[src/rtl/tdoa_capture_sequencer.sv]
// Onset capture sequencer: timestamps A/B/C first arrivals in a bounded
// window, reports saturated dAB/dAC with a trigger, then holds off.
module tdoa_capture_sequencer #(
  parameter int WINDOW  = 40,
  parameter int HOLDOFF = 1000
) (
  input  logic              clk,
  input  logic              rst_n,
  input  logic              enable,
  input  logic              onset_a,
  input  logic              onset_b,
  input  logic              onset_c,
  output logic              trigger,
  output logic signed [5:0] dAB,
  output logic signed [5:0] dAC,
  output logic              armed,
  output logic [7:0]        drop_cnt
);

  localparam logic [7:0]  LP_WIN  = 8'(WINDOW);
  localparam logic [15:0] LP_HOLD = 16'(HOLDOFF - 1);

  typedef enum logic [2:0] {
    S_IDLE, S_ARMED, S_CAPT, S_REPORT, S_HOLD
  } state_t;

  state_t            r_state;
  state_t            w_next;
  logic [2:0]        r_prev;
  logic [2:0]        w_rise;
  logic [2:0]        w_new;
  logic [2:0]        r_seen;
  logic [2:0]        w_seen_nxt;
  logic [7:0]        r_timer;
  logic [7:0]        r_ta, r_tb, r_tc;
  logic [7:0]        w_ta, w_tb, w_tc;
  logic [15:0]       r_hold;
  logic              w_done;
  logic              w_tout;
  logic signed [5:0] r_dab, r_dac;
  logic [7:0]        r_drop;

  function automatic logic signed [5:0] sat6(
    input logic [7:0] x,
    input logic [7:0] y
  );
    logic signed [9:0] d;
    d = signed'({2'b00, x}) - signed'({2'b00, y});
    if (d > 10'sd31)
      return 6'h1F;
    else if (d < -10'sd32)
      return 6'h20;
    else
      return d[5:0];
  endfunction

  assign w_rise = {onset_c, onset_b, onset_a} & ~r_prev;
  assign w_new  = w_rise & ~r_seen;

  // stamps and seen flags as they stand after this cycle's rises
  always_comb begin
    w_seen_nxt = r_seen;
    w_ta = r_ta;
    w_tb = r_tb;
    w_tc = r_tc;
    if (r_state == S_ARMED) begin
      w_seen_nxt = w_rise;
      w_ta = 8'd0;
      w_tb = 8'd0;
      w_tc = 8'd0;
    end else if (r_state == S_CAPT) begin
      w_seen_nxt = r_seen | w_rise;
      if (w_new[0]) w_ta = r_timer;
      if (w_new[1]) w_tb = r_timer;
      if (w_new[2]) w_tc = r_timer;
    end
  end

  assign w_done = &w_seen_nxt;
  assign w_tout = (r_timer == LP_WIN);

  always_ff @(posedge clk or negedge rst_n) begin
    if (!rst_n) r_state <= S_IDLE;
    else        r_state <= w_next;
  end

  always_comb begin
    w_next = r_state;
    unique case (r_state)
      S_IDLE:
        if (enable) w_next = S_ARMED;
      S_ARMED:
        if (!enable)     w_next = S_IDLE;
        else if (|w_rise) w_next = w_done ? S_REPORT : S_CAPT;
      S_CAPT:
        if (!enable)     w_next = S_IDLE;
        else if (w_done) w_next = S_REPORT;
        else if (w_tout) w_next = S_HOLD;
      S_REPORT:
        w_next = S_HOLD;
      S_HOLD:
        if (r_hold == 16'd0) w_next = enable ? S_ARMED : S_IDLE;
      default:
        w_next = S_IDLE;
    endcase
  end

  always_comb begin
    trigger  = (r_state == S_REPORT);
    armed    = (r_state == S_ARMED);
    dAB      = r_dab;
    dAC      = r_dac;
    drop_cnt = r_drop;
  end

  always_ff @(posedge clk or negedge rst_n) begin
    if (!rst_n) begin
      r_prev  <= 3'b111;
      r_seen  <= 3'b000;
      r_timer <= 8'd0;
      r_ta    <= 8'd0;
      r_tb    <= 8'd0;
      r_tc    <= 8'd0;
      r_hold  <= 16'd0;
      r_dab   <= 6'sd0;
      r_dac   <= 6'sd0;
      r_drop  <= 8'd0;
    end else begin
      r_prev  <= {onset_c, onset_b, onset_a};
      r_seen  <= (w_next == S_CAPT) ? w_seen_nxt : 3'b000;
      r_timer <= (r_state == S_CAPT) ? r_timer + 8'd1 : 8'd1;
      r_ta    <= w_ta;
      r_tb    <= w_tb;
      r_tc    <= w_tc;
      r_hold  <= (r_state == S_HOLD) ? r_hold - 16'd1 : LP_HOLD;
      if (w_next == S_REPORT) begin
        r_dab <= sat6(w_tb, w_ta);
        r_dac <= sat6(w_tc, w_ta);
      end
      if (r_state == S_CAPT && w_next == S_HOLD && r_drop != 8'hFF)
        r_drop <= r_drop + 8'd1;
    end
  end

endmodule

[config.mk]
export PLATFORM = ihp-sg13g2
export DESIGN_NAME = tdoa_capture_sequencer
export DESIGN_NICKNAME = d
export VERILOG_FILES = /design/src/rtl/tdoa_capture_sequencer.sv
export SDC_FILE = /design/constraint.sdc
export NUM_CORES = 1
export LEC_CHECK = 0
export BUFFER_PORTS_ARGS = -buffer_cell sg13g2_buf_2
export CAP_MARGIN = 10
export CORE_UTILIZATION = 60
export CTS_BUF_LIST = sg13g2_buf_16
export CTS_CLUSTER_DIAMETER = 150
export DETAILED_ROUTE_END_ITERATION = 7
export GPL_TIMING_DRIVEN = 0
export MAX_ROUTING_LAYER = Metal4
export PLACE_DENSITY = 0.81
export SYNTH_ARGS = -nofsm -noshare
export SYNTH_HDL_FRONTEND = slang
export SYNTH_SLANG_ARGS = --single-unit
[constraint.sdc]
create_clock -name clk -period 4 [get_ports clk]
set_input_delay 0.4 -clock clk [delete_from_list [all_inputs] [get_ports clk]]
set_output_delay 0.4 -clock clk [all_outputs]
set_load 0.01 [all_outputs]
==> results of run 1 <==
==> worst paths after layout <==
path	startpoint	endpoint	slack, ps	cells past startpoint
max	onset_a	dAC[0]$_DFFE_PN0P_	950	18
min	drop_cnt[3]$_DFFE_PN0P_	drop_cnt[3]$_DFFE_PN0P_	290	1
max reg2reg	r_seen[0]$_DFF_PN0_	dAC[0]$_DFFE_PN0P_	1000	17
min reg2reg	drop_cnt[3]$_DFFE_PN0P_	drop_cnt[3]$_DFFE_PN0P_	290	1
max in group asynchronous	rst_n	dAB[0]$_DFFE_PN0P_	2790	5
min in group asynchronous	rst_n	drop_cnt[6]$_DFFE_PN0P_	670	3
==> worst max-delay path: stages <==
cell and delay, ps:
buf_2 70, nand3b_1 60, buf_4 100, buf_1 160, or3_1 120, buf_4 100, buf_4 100, buf_1 210
mux2_1 240, a21oi_1 130, a21o_1 120, o21ai_1 120, a221oi_1 330, mux2_1 250, o21ai_1 100, a21oi_1 80
o21ai_1 280, o21ai_1 150
==> stage by stage <==
step | hold slack [ps] | utilization | instances
after CTS | 293.9 | 0.7214 | 613
after floorplan | 270.5 | - | 535
after global placement | 279.0 | 0.6452 | 562
final | 293.6 | 0.7214 | 613
after detailed placement | 285.0 | 0.6622 | 593
after global routing | 300.3 | 0.7214 | 613
==> synthesized netlist by cell type (3+ instances only) <==
| cell | instances |
|---|---|
| nor2_1 | 39 |
| nand3_1 | 16 |
| buf_1 | 22 |
| and3_1 | 4 |
| nand2_1 | 48 |
| inv_1 | 35 |
| a221oi_1 | 7 |
| a22oi_1 | 10 |
| a21oi_1 | 28 |
| nand4_1 | 8 |
| and2_1 | 14 |
| o21ai_1 | 46 |
| a21o_1 | 7 |
| dfrbpq_1 | 77 |
| nor4_1 | 17 |
| or2_1 | 8 |
| nor3_1 | 26 |
| xor2_1 | 11 |
| xnor2_1 | 28 |
| buf_2 | 7 |
| nand3b_1 | 9 |
| nand2b_1 | 17 |
| or3_1 | 6 |
| nor2b_1 | 5 |
| mux2_1 | 23 |
| nor3_2 | 3 |
| buf_4 | 7 |
==> final cells by class <==
cell class,count,area share
Clock buffer,17,0.08048
Multi-Input combinational cell,386,0.4206
Inverter,36,0.02064
Sequential cell,77,0.3937
Clock inverter,3,0.001704
Buffer,36,0.03390
Timing Repair Buffer,58,0.04904
==> cells in the final DEF, fill, tap and decap left out, drive strengths merged <==
master,n
nand3b,9
nand2,48
nand4,8
buf,111
or2,8
a21o,7
nor3,29
inv,39
and3,4
and4,2
and2,14
nor4,19
nand2b,18
o21ai,46
nor2,39
a221oi,7
xnor2,28
nor2b,5
xor2,11
mux2,23
a22oi,10
or4,1
nand3,16
dfrbpq,77
or3,6
a21oi,28
==> report_power, final <==
part | total (mW) | switching [mW] | internal (mW)
registers | 1.16 | 0.0290 | 1.13
logic | 0.465 | 0.288 | 0.176
clock network | 0.871 | 0.257 | 0.614
==> logic make-up (layout without fill, tap and decap cells) <==
kind of cell           after synthesis  count (layout)
AO/OA/AOI/OAI                       98              98
XOR/XNOR                            39              39
buffers and inverters               72             150
flip-flops                          77              77
multiplexers                        23              23
AND/OR/NAND/NOR                    226             226
==> flip-flops by register name (all words and copies together) (netlist names) <==
register  count
r_state       3
r_seen        3
r_timer       8
r_hold       16
r_ta          8
r_tb          8
drop_cnt      8
r_prev        3
r_tc          8
dAC           6
dAB           6
==> metal layers <==
layer | GRT usage | routed length (um) | up-vias
Metal5 | - | 0 | -
Metal4 | 0.006059 | 1042 | 0
Metal3 | 0.1441 | 6904 | 165
Metal2 | 0.2565 | 8414 | 1923
Metal1 | - | - | 2059
==> results.md, run 1 <==
- Slew margin rel.: 0.8301
- CTS resizes: 0
- CTS tree: done
- CTS Buf Count: 17
- Synthesized flop and latch total: 77
- Register area share after synthesis: 0.4532
- XOR/XNOR Fraction of Synth Area: 0.06801
- Vias in the first global route: slightly above 4000
- Mapped Avg Cell Area: about 16 um^2
- Min Tclk post-route: between 3000 and 4000 ps
- 1st-pass router iterations: 5
- Critical path type: input port to flop
- Violated checks: fanout limit
- Vias/cell: roughly 6.8
- Main combinational cell family by area after synthesis: simple AND/OR/NAND/NOR gates
- Setup TNS: 0 ps
- Die H: about 150 um
- Post-synthesis compound-gate area fraction: 0.1166
- Final HPWL DP: ~12000 um
- Fillers: between 500 and 600
- Avg WL per Cell: roughly 27 um
- Synth top area share: 0.4532
- Max_cap viols: 0
- Core Region: roughly 0.013 mm^2
- DP Worst Slack: roughly 820 ps
- Largest net degree at the start of global routing: 17
- Hold crit path type: flop to flop
- Dpl cell area: roughly 0.009 mm^2
- Share of cells above drive strength 1: 0.1060
- Area of the multi-input gates: 0.004030 mm^2
- Startpoint Class: input port
- Synthesis-to-layout area growth: 15.10%
- DR vias: between 4000 and 5000
- P per Cell Area: roughly 260 mW/mm^2
- Layout net count: slightly above 600
- Gpl congestion: 0.6183
- Max Fanout on Critical Path: 8
- Post-CTS Setup Inserts: 0
- Max-fanout violation count: 1
- Skew final: between 1.5 and 2 ps
- Routed Antenna Nets: 0
- Die X: roughly 150 um
- Slew @ Worst Pin: 425.9 ps
- Final WS setup: approximately 950 ps
- CTS Hold Bufs: 0
- Initial Util: 0.6268
- # IOs: 28
- Syn Nets: 541
- N_taps: 0
- Worst Path Arrival: between 3000 and 4000 ps
- Diode count: 0
- Total routed wirelength: 16360 um
- Max Transition Viols Final: 0
- Clock Latency Late Sink: between 200 and 250 ps
- CP required: approximately 4100 ps
- Initial DRC Count: 326
- Port bufs: 27
- Maximum root-to-sink buffer count: 2
- Total GRT Usage: 0.1363
- First-pass GRT wire length: 26430 um
- Post-synth top flop: dfrbpq_1
- Warnings, synthesis: 1
- # H-tree levels: 4
- Sequential Area: 0.003772 mm^2
- # rows: 30
- RSZ-0062 raised after global routing: false
- Initial antenna violation count: 0
- Post-synth cell types: 32
- Clock slew seen by the registers of the worst setup and hold paths: ~20 ps
- Netlist Area Pre-Place: between 0.008 and 0.009 mm^2
- Maximum vdd drop: slightly below 0.007 V
- Fmax: 328.2 MHz
- Top cells by area, synth: dfrbpq_1, mux2_1, o21ai_1
- Crit path capture type: flop
- Static Leak: roughly 290 nW
- Gr ovfl total: 0
- Total power: approximately 2.5 mW
- CTS root buffer: buf_16
- Leading area contributor after synthesis: dfrbpq_1
- # DRC: 0
- Fin crit share: 0.7616
- Post-synthesis cell count: roughly 540
- Final setup violation count: 0
- Status: finished with violations
- Die area: approximately 0.023 mm^2
- Design Area, Final: ~0.0096 mm^2
- CTS sink cnt: just under 80
- Simple-gate share of the synthesized area: 0.2494
- Multiplexer share of the synthesized area: 0.05013
- Count of final hold-check violations: 0
No activity file was read; power rests on OpenSTA's default activity.
==> run 2, diff against run 1 <==
--- a/config.mk
+++ b/config.mk
@@ -7,13 +7,13 @@
 export LEC_CHECK = 0
 export BUFFER_PORTS_ARGS = -buffer_cell sg13g2_buf_2
 export CAP_MARGIN = 10
-export CORE_UTILIZATION = 60
+export CORE_UTILIZATION = 55
 export CTS_BUF_LIST = sg13g2_buf_16
 export CTS_CLUSTER_DIAMETER = 150
 export DETAILED_ROUTE_END_ITERATION = 7
 export GPL_TIMING_DRIVEN = 0
 export MAX_ROUTING_LAYER = Metal4
-export PLACE_DENSITY = 0.81
+export PLACE_DENSITY = 0.78
 export SYNTH_ARGS = -nofsm -noshare
 export SYNTH_HDL_FRONTEND = slang
 export SYNTH_SLANG_ARGS = --single-unit
==> constraint.sdc (replaced) <==
create_clock -name clk -period 2.5 [get_ports clk]
set_input_delay 0.25 -clock clk [delete_from_list [all_inputs] [get_ports clk]]
set_output_delay 0.25 -clock clk [all_outputs]
set_load 0.01 [all_outputs]
==> results.md, run 2 (same netlist as run 1, synthesis figures left out) <==
- Status: finished with violations
- Violated checks: fanout limit, setup timing
- Clock Latency Late Sink: around 220 ps
- Vias in the first global route: 4171
- Die area: between 0.02 and 0.025 mm^2
- CTS Hold Bufs: 0
- # IOs: 28
- First-pass GRT wire length: 27630 um
- Crit-path slowest cell: o21ai_1
- Min-Delay Startpoint: onset_a
- P per Cell Area: 405.6 mW/mm^2
- Commonest non-fill, non-tap cells in the layout: dfrbpq_1, buf_1, buf_2
- Setup TNS: -0.6199 ps
- Die X: 158.0 um
- Max FFs per register: 16
- Vias/cell: 6.773
- Worst R2R End: dAB[3]$_DFFE_PN0P_
- Clock slew seen by the registers of the worst setup and hold paths: around 20 ps
- Fin crit share: 1.000
- Worst Path Arrival: about 2600 ps
- Critical Path Max Stage Delay: about 250 ps
- Initial Util: 0.5623
- Reg2Reg Depth: 18
- Critical path type: flop to flop
- Cells after DPL: just under 600
- Maximum vdd drop: a little under 0.006 V
- Min Tclk post-route: around 2500 ps
- Startpoint Class: flop
- N_taps: 0
- R2R Setup Slk: -0.6 ps
- CTS sink cnt: slightly below 80
- # rows: 32
- Max_cap viols: 0
- Routed Antenna Nets: 0
- Hold crit path type: input port to flop
- Grt Metal3 use: 0.1355
- Final setup violation count: 1
- CTS Buf Count: 17
- Synthesis-to-layout area growth: 21.10%
- Max Fanout on Critical Path: 7
- CTS root buffer: buf_16
- Final HPWL DP: between 10000 and 15000 um
- Commonest non-fill, non-tap cell in the layout: dfrbpq_1
- Gpl congestion: 0.5955
- CP required: approximately 2600 ps
- DR vias: roughly 4400
- Max-fanout violation count: 1
- Core Region: between 0.01 and 0.015 mm^2
- Avg WL per Cell: approximately 28 um
- Diode count: 0
- Skew final: ~11 ps
- Largest net degree at the start of global routing: 17
- CP Cell Sequence: nand3b_1 > buf_4 > buf_16 > buf_1 > nor3_1 > a21oi_1 > nand4_1 > buf_2 > nand2_1 > o21ai_1 > or3_1 > nand4_1 > buf_4 > nor3_1 > nor4_2 > buf_2 > a22oi_1 > nand2b_1
- 1st-pass router iterations: 4
- Most Crowded Layer GR: Metal2
- Metal2 Use GR: 0.2681
- Crit path capture type: flop
- Initial antenna violation count: 0
- Initial DRC Count: about 310
- Area of the multi-input gates: ~0.0041 mm^2
- Largest Register: r_hold
- Buf/Inv on CP: 6
- Max Transition Viols Final: 0
- Total GRT Usage: 0.1356
- Slew @ Worst Pin: between 400 and 500 ps
- Die H: 158.0 um
- Fin util: 0.6809
- Share of cells above drive strength 1: 0.1680
- GR Layer Usage Metal4: 0.003115
- Critical path's top delay family: simple AND/OR/NAND/NOR gates
- Final WS setup: -0.6199 ps
- Count of final hold-check violations: 0
- Maximum root-to-sink buffer count: 2
- Static Leak: roughly 370 nW
- # DRC: 0
- Finished Layout Cells: between 600 and 700
- Fmax: about 400 MHz
- Fillers: between 600 and 700
- RSZ-0062 raised after global routing: true
- Layout net count: between 600 and 700
- Port bufs: 27
- Reg2reg start: r_seen[0]$_DFF_PN0_
- Slew margin rel.: 0.8275
- CTS tree: done
- Total routed wirelength: between 15000 and 20000 um
- # H-tree levels: 4
- Sequential Area: 0.003774 mm^2
- Hold Crit Depth: 2
- DP Worst Slack: -489.7 ps
- Hold EP: r_prev[0]$_DFF_PN1_
- Gr ovfl total: 0
run 2: cell types whose count changed in the layout (fill, tap and decap cells not counted), moves of 3 or more:
cell and change:
buf_1 +6, nor4_1 -5, nor3_1 -3, buf_8 +5
buf_2 +17, a21oi_2 +7, nor3_2 +3, a21oi_1 -7
nor4_2 +5
run 2: cell type report:
| cell class | count | area share |
|---|---|---|
| multi-input combinational | 386 | 0.4116 |
| sequential | 77 | 0.3744 |
| timing repair buffer | 90 | 0.08225 |
| clock buffer | 17 | 0.07649 |
| buffer | 34 | 0.03384 |
| inverter | 36 | 0.01980 |
| clock inverter | 3 | 0.001620 |
run 2: stage by stage:
stage	power [mW]	hold slack [ps]	instance area [um^2]
floorplan	2.324	270.5	8324
global placement	2.537	278.7	8569
detailed placement	2.598	278.7	8787
CTS	4.041	137.4	9820
global route	4.231	125.9	10080
finish	4.089	155.9	10080
run 2: timing repair:
action	4_1_cts	5_1_grt
pin swaps	13	19
gates resized for setup	14	33
setup endpoints to repair	11	10
setup buffers	23	11
run 2: report_power, final:
group	switching [mW]	internal (mW)
Sequential	0.0430	1.81
Combinational	0.507	0.344
Clock	0.404	0.982
Total	0.953	3.14
run 2: routing by layer:
metal | share of wire | routed length, um
Metal5 | 0 | 0
Metal4 | 0.071 | 1269
Metal3 | 0.39 | 6921
Metal2 | 0.54 | 9566
run 2: worst max-delay path by stage:
stage / start / end / slack, ps / cells after the start
after floorplan: onset_a / dAC[0]$_DFFE_PN0P_ / 200 / 15
after global placement: onset_c / dAC[4]$_DFFE_PN0P_ / -240 / 14
after detailed placement: onset_a / dAC[1]$_DFFE_PN0P_ / -490 / 18
after CTS: r_seen[0]$_DFF_PN0_ / dAB[1]$_DFFE_PN0P_ / 0.2 / 20
after global routing: r_seen[0]$_DFF_PN0_ / dAC[4]$_DFFE_PN0P_ / -150 / 19
final: r_seen[0]$_DFF_PN0_ / dAB[3]$_DFFE_PN0P_ / -0.6 / 18
run 2: worst reg2reg max path: cells and delay by family (launching register included):
family,cells,stage delay (ps)
flip-flops,1,170
AO/OA/AOI/OAI,3,530
AND/OR/NAND/NOR,9,1030
buffers and inverters,6,650
==> run 3, diff against run 2 <==
--- a/config.mk
+++ b/config.mk
@@ -5,15 +5,16 @@
 export SDC_FILE = /design/constraint.sdc
 export NUM_CORES = 1
 export LEC_CHECK = 0
+export ABC_AREA = 1
 export BUFFER_PORTS_ARGS = -buffer_cell sg13g2_buf_2
 export CAP_MARGIN = 10
-export CORE_UTILIZATION = 55
+export CORE_UTILIZATION = 54
 export CTS_BUF_LIST = sg13g2_buf_16
 export CTS_CLUSTER_DIAMETER = 150
 export DETAILED_ROUTE_END_ITERATION = 7
 export GPL_TIMING_DRIVEN = 0
 export MAX_ROUTING_LAYER = Metal4
-export PLACE_DENSITY = 0.78
+export PLACE_DENSITY_LB_ADDON = 0.1
 export SYNTH_ARGS = -nofsm -noshare
 export SYNTH_HDL_FRONTEND = slang
 export SYNTH_SLANG_ARGS = --single-unit
==> results.md, run 3 <==
- DR vias: 3206
- Sequential Area: about 0.0038 mm^2
- Most common cell on crit path: nand2_2
- Clock slew seen by the registers of the worst setup and hold paths: 20 ps
- Reg2Reg Depth: 24
- Status: finished with violations
- Metal2 wire length: between 6000 and 7000 um
- Vias in the first global route: 3342
- Total routed wirelength: 12080 um
- CTS sink cnt: 77
- Top cells by count, synth: nand2_1, dfrbpq_1, inv_1
- P per Cell Area: between 600 and 700 mW/mm^2
- Die H: approximately 150 um
- Post-synthesis cell count: between 400 and 500
- Largest net degree at the start of global routing: 17
- Fin crit share: 0.9395
- Max Transition Viols Final: 0
- Slew @ Worst Pin: 442.5 ps
- Warnings, synthesis: 1
- First-pass GRT wire length: 20500 um
- Critical Path Max Stage Delay: about 210 ps
- Max-fanout violation count: 1
- Commonest non-fill, non-tap cells in the layout: nand2_1, dfrbpq_1, inv_1
- Die X: 152.1 um
- Synthesis-to-layout area growth: 17.24%
- CP Depth: 24
- Crit path launch: r_state[2]$_DFF_PN0_
- Hold crit path type: input port to flop
- Skew final: 16.83 ps
- Layout net count: between 500 and 600
- Count of final hold-check violations: 0
- Commonest non-fill, non-tap cell in the layout: nand2_1
- Final WS setup: about 150 ps
- CTS tree: done
- Maximum root-to-sink buffer count: 2
- Leading area contributor after synthesis: dfrbpq_1
- Most common cell in the netlist: nand2_1
- R2R Setup Slk: ~150 ps
- Initial DRC Count: roughly 160
- # H-tree levels: 4
- Static Leak: between 300 and 400 nW
- CTS root buffer: buf_16
- Register area share after synthesis: 0.5091
- Simple-gate share of the synthesized area: 0.2750
- Top cells by area, synth: dfrbpq_1, nand2_1, a21oi_1
- Post-synth cell types: 31
- Multiplexer share of the synthesized area: 0
- Post-synth top flop: dfrbpq_1
- Max Fanout on Critical Path: 8
- Startpoint Class: flop
- Die area: ~0.023 mm^2
- Violated checks: fanout limit
- Area of the multi-input gates: about 0.0031 mm^2
- Share of cells above drive strength 1: 0.2124
- Mapped Avg Cell Area: approximately 15 um^2
- Cells after DPL: around 540
- Critical path's top delay family: simple AND/OR/NAND/NOR gates
- Post-synthesis compound-gate area fraction: 0.08716
- DP Worst Slack: -137.5 ps
- Finished Layout Cells: 565
- Gpl congestion: 0.5703
- Reg2reg start: r_state[2]$_DFF_PN0_
- # DRC: 0
- Critical path type: flop to flop
- Main combinational cell family by area after synthesis: simple AND/OR/NAND/NOR gates
- Buf/Inv on CP: 5
- CP Cell Sequence: nor3_2 > buf_8 > buf_2 > nand2_2 > buf_8 > nand2b_2 > nand2_2 > nor2_2 > nor2_2 > o21ai_1 > nand2_2 > nand2_2 > nand2_2 > nand2_2 > nand2_2 > nand3_1 > nand3_1 > buf_1 > nand2_2 > o21ai_1 > buf_1 > a21oi_1 > nand2_1 > nand2_1
- Routed Antenna Nets: 0
- Synthesized flop and latch total: between 70 and 80
- Worst R2R End: dAC[0]$_DFFE_PN0P_
- CP required: ~2600 ps
- Maximum vdd drop: between 0.008 and 0.009 V
- Initial antenna violation count: 0
- Gr ovfl total: 0
- Total GRT Usage: 0.1055
- Min Tclk post-route: 2349 ps
- N_taps: 0
- 1st-pass router iterations: 5
- CTS Buf Count: 17
- Metal3 Wirelength: about 5000 um
- Port bufs: 27
- Metal4 Wirelength: 391 um
- Max FFs per register: 16
- Diode count: 0
- XOR/XNOR Fraction of Synth Area: 0.05681
- Netlist Area Pre-Place: ~0.0074 mm^2
- Core Region: about 0.013 mm^2
- # IOs: 28
- Syn Nets: roughly 500
- Final setup violation count: 0
- Vias/cell: 5.674
- Crit-path slowest cell: dfrbpq_1
- Initial Util: 0.5602
- # rows: 30
- Final HPWL DP: roughly 9400 um
- Avg WL per Cell: roughly 21 um
- Synth top area share: 0.5091
- Largest Register: r_hold
- Slew margin rel.: 0.8235
- Worst Path Arrival: roughly 2500 ps
- Max_cap viols: 0
- Fillers: 649
- Clock Latency Late Sink: approximately 220 ps
- CP endpoint: dAC[0]$_DFFE_PN0P_
- Crit path capture type: flop
- Fmax: ~430 MHz
[run 3: cell types whose count changed in the layout (fill, tap and decap cells not counted), moves of 12 or more]
cell,before,now
nand2_1,48,96
buf_1,59,24
nor3_1,23,11
and2_1,14,2
o21ai_1,46,24
buf_2,51,35
a21oi_1,21,39
nor2_2,1,14
nand2_2,0,24
mux2_1,22,0
inv_1,37,61
[run 3: cell type report]
type / instances / area share
clock buffers: 17 / 0.08876
plain buffers: 10 / 0.01420
flip-flops and latches: 77 / 0.4344
repair buffers: 55 / 0.05451
multi-input cells: 334 / 0.3590
inverters: 69 / 0.04720
clock inverters: 3 / 0.001880
[run 3: worst min-delay path by stage]
stage               cells past startpoint  slack, ps             endpoint                 from
floorplan                               1        250  r_hold[0]$_DFF_PN0_  r_hold[0]$_DFF_PN0_
global placement                        1        270  r_hold[0]$_DFF_PN0_  r_hold[0]$_DFF_PN0_
detailed placement                      1        270  r_hold[0]$_DFF_PN0_  r_hold[0]$_DFF_PN0_
CTS                                     2        140  r_prev[2]$_DFF_PN1_              onset_c
global route                            2        140  r_prev[2]$_DFF_PN1_              onset_c
finish                                  2        150  r_prev[2]$_DFF_PN1_              onset_c
[run 3: power by group]
group,switching (mW),total [mW],internal (mW)
combinational,1.12,1.81,0.691
clock,0.398,1.38,0.982
sequential,0.0635,2.03,1.96
[run 3: timing repair]
| action | CTS | global route |
|---|---|---|
| hold buffers | 0 | 0 |
| setup buffers | 3 | 3 |
| pin swaps | 3 | 2 |
| gates resized for setup | 0 | 10 |
| endpoints found under the setup margin | 10 | 12 |
[run 3: cells by family after synthesis]
kind of cell    count (synthesis)
simple gates                  236
buf+inv                        79
flops                          77
compound gates                 69
xor+xnor                       29
[run 3: routing by layer]
| metal | track usage | share of wire | vias up |
|---|---|---|---|
| Metal1 | - | - | 1749 |
| Metal2 | 0.2015 | 0.55 | 1406 |
| Metal3 | 0.1127 | 0.42 | 51 |
| Metal4 | 0 | 0.032 | 0 |
| Metal5 | - | 0 | - |
[run 3: worst reg2reg max path: cells and delay by family, from the launching register on]
| kind | cells | stage delay [ps] |
|---|---|---|
| simple gates | 16 | 1100 |
| buf+inv | 5 | 570 |
| flops | 1 | 210 |
| compound gates | 3 | 360 |
[run 3: through the flow]
| stage | hold slack (ps) | total power, mW | utilization | cell area [um^2] | TNS, ps |
|---|---|---|---|---|---|
| floorplan | 254.7 | 3.359 | - | 7410 | 0 |
| global placement | 268.0 | 3.694 | 0.5787 | 7655 | 0 |
| detailed placement | 271.5 | 3.776 | 0.5908 | 7815 | -1088 |
| CTS | 138.0 | 5.187 | 0.6521 | 8626 | 0 |
| finish | 154.1 | 5.223 | 0.6568 | 8687 | 0 |
| global route | 142.1 | 5.551 | 0.6568 | 8687 | -73.74 |
